--- src/rtl/perf_counter_bank.sv ---
// perf_counter_bank: memory-mapped bank of edge-qualified event counters.
// Counter i lives at word BASE_ADDR+2*i; the enable register CTRL follows
// the last counter. Reads/writes use a one-cycle-latency read/write/resp
// handshake. A write to a counter clears it; a write to CTRL sets en.
module perf_counter_bank #(
  parameter int          NUM_CTRS  = 8,
  parameter int          WIDTH     = 16,
  parameter logic [15:0] BASE_ADDR = 16'hFF00
) (
  input  logic                clk,
  input  logic                reset,
  input  logic [NUM_CTRS-1:0] event_in,
  input  logic [15:0]         mem_address,
  input  logic                mem_read,
  input  logic                mem_write,
  input  logic [15:0]         mem_wdata,
  output logic                hit,
  output logic                mem_resp,
  output logic [15:0]         mem_rdata
);

  typedef enum logic {IDLE, RESP} state_t;

  state_t              state_q;
  logic                resp_q;
  logic [15:0]         rdata_q;
  logic                en_q, en_d;
  logic [NUM_CTRS-1:0] prev_q;
  logic [NUM_CTRS-1:0] rise_w;
  logic [WIDTH-1:0]    cnt_q [NUM_CTRS];
  logic [WIDTH-1:0]    cnt_d [NUM_CTRS];

  logic [16:0]         addr_w, base_w, offs_w;
  logic [3:0]          idx_w;
  logic                accept_w, wr_acc_w, rd_acc_w;
  logic [15:0]         rdata_sel;
  logic                unused_bits;

  // Address bit 0 and the upper write-data bits carry no meaning here.
  assign unused_bits = ^{mem_address[0], mem_wdata[15:1]};

  // Word-address decode; widened so a map ending near the top of the
  // address space neither overflows nor aliases low addresses.
  always_comb begin
    addr_w = {2'b00, mem_address[15:1]};
    base_w = {2'b00, BASE_ADDR[15:1]};
    offs_w = addr_w - base_w;
    idx_w  = offs_w[3:0];
    hit    = (addr_w >= base_w) && (offs_w <= 17'(NUM_CTRS));
  end

  // Request acceptance: only in IDLE, and a simultaneous read+write is a write.
  always_comb begin
    accept_w = (state_q == IDLE) && (mem_read || mem_write) && hit;
    wr_acc_w = accept_w && mem_write;
    rd_acc_w = accept_w && !mem_write;
  end

  // Next counter values: rising-edge increment, clear on write (an
  // enabled edge in the clearing cycle leaves the counter at 1).
  always_comb begin
    rise_w = event_in & ~prev_q;
    for (int unsigned i = 0; i < NUM_CTRS; i++) begin
      cnt_d[i] = cnt_q[i];
      if (wr_acc_w && (idx_w == 4'(i))) begin
        cnt_d[i] = (en_q && rise_w[i]) ? WIDTH'(1) : '0;
      end else if (en_q && rise_w[i]) begin
        cnt_d[i] = cnt_q[i] + WIDTH'(1);
      end
    end
  end

  // Next enable value from a CTRL write.
  always_comb begin
    en_d = en_q;
    if (wr_acc_w && (idx_w == 4'(NUM_CTRS))) begin
      en_d = mem_wdata[0];
    end
  end

  // Read mux over the pre-edge register contents, zero-extended to 16 bits.
  always_comb begin
    rdata_sel = '0;
    if (idx_w == 4'(NUM_CTRS)) begin
      rdata_sel = {15'b0, en_q};
    end else begin
      for (int unsigned i = 0; i < NUM_CTRS; i++) begin
        if (idx_w == 4'(i)) begin
          rdata_sel = 16'(cnt_q[i]);
        end
      end
    end
  end

  // State, counters, edge history and registered handshake outputs.
  always_ff @(posedge clk) begin
    if (reset) begin
      state_q <= IDLE;
      resp_q  <= 1'b0;
      rdata_q <= '0;
      en_q    <= 1'b1;
      prev_q  <= '0;
      for (int unsigned i = 0; i < NUM_CTRS; i++) begin
        cnt_q[i] <= '0;
      end
    end else begin
      prev_q <= event_in;
      en_q   <= en_d;
      for (int unsigned i = 0; i < NUM_CTRS; i++) begin
        cnt_q[i] <= cnt_d[i];
      end
      case (state_q)
        IDLE: begin
          if (accept_w) begin
            state_q <= RESP;
            resp_q  <= 1'b1;
            rdata_q <= rd_acc_w ? rdata_sel : '0;
          end
        end
        RESP: begin
          state_q <= IDLE;
          resp_q  <= 1'b0;
          rdata_q <= '0;
        end
        default: begin
          state_q <= IDLE;
          resp_q  <= 1'b0;
          rdata_q <= '0;
        end
      endcase
    end
  end

  // Reset arriving during RESP suppresses the pending pulse in that cycle.
  assign mem_resp  = resp_q && !reset;
  assign mem_rdata = reset ? '0 : rdata_q;

endmodule

--- config.mk ---
export PLATFORM = ihp-sg13g2
export DESIGN_NAME = perf_counter_bank
export DESIGN_NICKNAME = d
export VERILOG_FILES = /design/src/rtl/perf_counter_bank.sv
export SDC_FILE = /design/constraint.sdc
export NUM_CORES = 1
export LEC_CHECK = 0
export BUFFER_PORTS_ARGS = -buffer_cell sg13g2_buf_2
export CORE_ASPECT_RATIO = 0.9
export CORE_MARGIN = 20
export CORE_UTILIZATION = 45
export CTS_BUF_LIST = sg13g2_buf_2
export DETAILED_ROUTE_END_ITERATION = 6
export GPL_TIMING_DRIVEN = 0
export PLACE_DENSITY = 0.68
export SYNTH_ARGS = -nofsm -noshare
export SYNTH_HDL_FRONTEND = slang
export SYNTH_SLANG_ARGS = --single-unit
--- constraint.sdc ---
create_clock -name clk -period 1.92 [get_ports clk]
set_input_delay 0.384 -clock clk [delete_from_list [all_inputs] [get_ports clk]]
set_output_delay 0.384 -clock clk [all_outputs]
set_load 0.02 [all_outputs]
**Yosys cells after proc, flatten, opt, wreduce, memory -nomap -nowiden**

Memory sizes are Yosys's and may differ from the RTL's.
Cells that the tools add are included.

- Bitwise operators: 11
- Magnitude comparators: 2
- Div/mod/pow operators: 0
- Shift-type cells: 0
- Eq/ne operators: 9
- Reduce and logical (&&, ||, !) cells: 27
- Multiply operators: 0
- Add/subtract/negate cells: 9
- Multiplexer cells: 52

Operator list:

| kind | count |
|---|---|
| 16-bit 2-to-1 mux | 36 |
| 16-bit by 1-bit adder with 16-bit output (second input constant) | 8 |
| 16-bit one-hot mux with 2 select lines | 1 |
| 1-bit logical AND | 23 |
| 17-bit by 4-bit less-or-equal comparator with 1-bit output (second input constant) | 1 |
| 4-bit by 3-bit equality test with 1-bit output (second input constant) | 4 |
| 15-bit by 15-bit subtractor with 16-bit output (second input constant) | 1 |
| 15-bit greater-or-equal comparator (second input constant) | 1 |
| 1-bit 2-to-1 mux | 13 |
| 8-bit bitwise AND | 1 |
| 4-bit by 2-bit equality test with 1-bit output (second input constant) | 2 |
| 8-bit NOT | 1 |
| 1-bit bitwise OR | 8 |
| 4-bit by 1-bit equality test with 1-bit output (second input constant) | 1 |
| 4-bit equality test (second input constant) | 1 |
| 4-bit logical NOT | 1 |
| 1-bit one-hot mux with 2 select lines | 2 |
| 1-bit logical NOT | 2 |
| 2-bit inequality test (second input constant) | 1 |
| 1-bit logical OR | 1 |
| 1-bit NOT | 1 |

- Memories kept: 1
- Logic and storage cells: 116
- Memory bits (writable): 128
- Bits in read-only memories: 0
- Latch bits: 0
- Register bits after elaboration: 27

Memory list:

| name | words | width | read ports | clocked after memory_dff | wr ports | RTL line | source |
|---|---|---|---|---|---|---|---|
| cnt_q | 8 | 16 | 8 | 0 | 8 | 30 | `logic [WIDTH-1:0] cnt_q [NUM_CTRS];` |

**Depth between registers and ports, before layout**

- Word-level depth: 14
- Depth in mapped cells: 9

**Worst setup path before layout**

Ideal clock, no wire load.

- Path kind: input to output
- Start: input port reset
- End: output port mem_resp
- Setup slack: 0.457 ns
- Required time: 1.536 ns
- Data arrival time: 1.079 ns
- Cell stages on the path: 5
- Path buffers: 4
- Path through: buf_1 -> buf_2 -> buf_1 -> buf_1 -> nor2b_1

- Word-level cells in the longest chain between the ends: 2

Ends and longest elaborated chain:

| item | RTL line | source |
|---|---|---|
| start: declaration | 11 | `input logic reset,` |
| 1-bit logical NOT | 135 | `assign mem_resp = resp_q && !reset;` |
| 1-bit logical AND | 135 |  |
| end: declaration | 18 | `output logic mem_resp,` |

Every way passes these cells.

**Final worst setup path**

Same ends and word-level chain as after synthesis.

==> impl_metrics.tcl <==
set metrics [dict create \
    io_buffers 42 \
    numCtsBuffers 49 \
    fin_skew_ns 0.0313 \
    rows 46 \
    intPower_mw 5.00 \
    core_area_sq_um 34300 \
    status "finished with violations" \
    path_delay_family "buffers and inverters" \
    wl_metal3_mm 14.8 \
    pin_count 62 \
    clockBufferDepth 3 \
    place_inst 1193 \
    ys_seq_area_frac 0.481 \
    cp.arrival_ns 1.37 \
    ant_nets 0 \
    metal4_length_mm 1.91 \
    grt_antenna_before_repair 0 \
    synth_most_common_cell "nor2_1" \
    yosys.area.top_type "dfrbpq_1" \
    grt-ovfl-total 0 \
    synth_top_area_share 0.481 \
    wl_metal2_mm 17.2 \
    die_w_um 237 \
    die_area_sq_um 51700 \
    cts_tree "built" \
    worstPathRequired_ns 1.54 \
    clk_latency_ns 0.46 \
    cts_setup_buffers 0 \
    setup_violations 0 \
    worstHoldPathType "in -> reg" \
    p_leak_nw 1060 \
    worst_pin_slew_ns 0.403 \
    drc 0 \
    p_clk_frac 0.215 \
    fillerInstances 2006 \
    crit_path_start "reset" \
    finalWirelength_mm 34.0 \
    combPwrFrac 0.054 \
    area_growth_pct 14.8 \
    syn-mean-instance-area_sq_um 16.5 \
    grt_max_degree 17 \
    slew_headroom 0.839 \
    r2r-start "en_q" \
    wl_per_cell_um 27.2 \
    rsz0062_at_grt "no" \
    tap_cells 0 \
    synthTopCellsByArea "dfrbpq_1 48%, nor2_1 7.6%, xor2_1 7.2%" \
    clk_pin_slew_worst_paths_ns 0.05 \
    finalNetCount 1290 \
    fmax_mhz 570 \
    seqCellArea_sq_um 7590 \
    dp_slack_ns -0.572 \
    swShare 0.169 \
    p_switching_mw 1.01 \
    cp-start-kind "input pin" \
    clock_sinks 155 \
    initial_core_util 0.460 \
    drv_fanout 1 \
    setup_slack_ns 0.166 \
    crit_buf_inv 9 \
    min_from "event_in[5]" \
    drv_slew 0 \
    gp_congestion 0.521 \
    cp_common_cell "buf_2" \
    synth-seq-cells 155 \
    drv_cap 0 \
    utilization 0.529 \
    reg2reg_slack_ns 0.24 \
    period_share 0.914 \
    fp.dieH_um 218 \
    synth_common_cells "166 x nor2_1, 155 x dfrbpq_1, 78 x xor2_1" \
    grt_usage 0.0887 \
    crit_type "in -> out" \
    post-dp-hpwl_mm 27.3 \
    synth.cell_area_sq_um 15800 \
    timing.hold.ws_ns 0.0875 \
    critPathCaptureType "primary output" \
    slowest_stage "buf_2" \
    vias 7155 \
    violations "max-fanout violations" \
    insertedDiodeCount 0 \
    cts_root_buffer "buf_2" \
    via_per_inst 5.73 \
    drive_above_1_share 0.119 \
    first_iter_violations 350 \
    multi_input_area_sq_um 7300 \
    sequentialPowerShare 0.730 \
    final_cells 1249 \
    period_needed_ns 1.75 \
    hold_violations 0 \
    cp_slowest_stage_delay_ns 0.13 \
    p_total_mw 6.01 \
    worst-path-max-fanout 8 \
    grt_first_pass_wirelength_mm 51.4 \
    drt_pre_antenna_iters 4 \
    path_cells "buf_2, buf_8, buf_2, buf_8, buf_2, buf_8, buf_1, buf_4, nor2b_1, buf_2" \
    synth.distinct_cells 34 \
    synthCells 959 \
    p_per_area_nw_per_um2 332 \
    grt_pass1_vias 7252 \
    htree_levels 5 \
    yosysWarnings 1 \
    ir_drop_mv 7.12 \
    synth-main-ff-cell "dfrbpq_1" \
]
-- per-layer routing --
layer,share of wire,track usage,vias to the layer above
Metal1,-,-,3766
Metal2,0.51,0.211,3189
Metal3,0.44,0.142,189
Metal4,0.056,0.00936,11
Metal5,0.0019,0,-
-- worst reg2reg max path, delay by kind of cell (launching register included) --
kind	cells	stage delay, ns
AND/OR/NAND/NOR	4	0.72
buffers and inverters	4	0.49
flip-flops	1	0.20
XOR/XNOR	1	0.13
-- layout by cell type, fill, tap and decap left out, drive strengths merged, types with 25 or more instances in the layout --
master	n
dfrbpq	155
nor2	168
buf	202
a22oi	36
xor2	78
inv	29
xnor2	42
nor2b	39
tiehi	155
nand4	25
nand3	46
o21ai	30
nand2	72
-- metrics by stage --
stage	TNS, ns	area, sq um
final	0	18100
after global routing	0	18100
after CTS	0	18100
after detailed placement	-10.98	17600
after global placement	-0.0986	17300
after floorplan	0	16900
-- power by group through the flow --
stage | combinational [mW] | sequential [mW] | clock [mW]
floorplan | 0.203 | 4.46 | 0
CTS | 0.314 | 4.39 | 1.31
detailed placement | 0.308 | 4.47 | 0
global route | 0.359 | 4.38 | 1.46
finish | 0.326 | 4.39 | 1.30
global placement | 0.284 | 4.46 | 0
-- state kept, by name (all words and copies together) (netlist names) --
signal / cells
en_q: 1
cnt_q: 128
prev_q: 8
resp_q: 1
rdata_q: 16
state_q: 1
-- final cells by class --
type / instances / share of cell area
clock inverters: 5 / 0.00150
repair buffers: 82 / 0.0411
tie cells: 155 / 0.0620
clock buffers: 49 / 0.0245
inverters: 24 / 0.00721
multi-input cells: 706 / 0.403
plain buffers: 73 / 0.0421
flip-flops and latches: 155 / 0.419
-- repair_timing --
| action | 4_1_cts | 5_1_grt |
|---|---|---|
| gates cloned | 0 | 0 |
| pin swaps | 0 | 0 |
| gates resized for setup | 11 | 2 |
| setup endpoints to repair | 7 | 1 |
| hold buffers | 0 | 2 |
| hold endpoints to repair | 0 | 2 |
-- path summary, 6_finish.rpt --
check | end | cells past startpoint
min | prev_q[5] | 2
max | mem_resp | 10
min reg2reg | resp_q | 2
max reg2reg | cnt_q[1][61] | 9
-- logic make-up (layout without fill, tap and decap cells) --
family,count (synthesis),count (layout),share of synthesized area
buf+inv,97,233,0.0564
simple gates,464,464,0.262
compound gates,101,101,0.0658
other cells,1,155,0.000460
mux,21,21,0.0241
xor+xnor,120,120,0.110
flops,155,155,0.481
(Power assumes the default switching activity.)
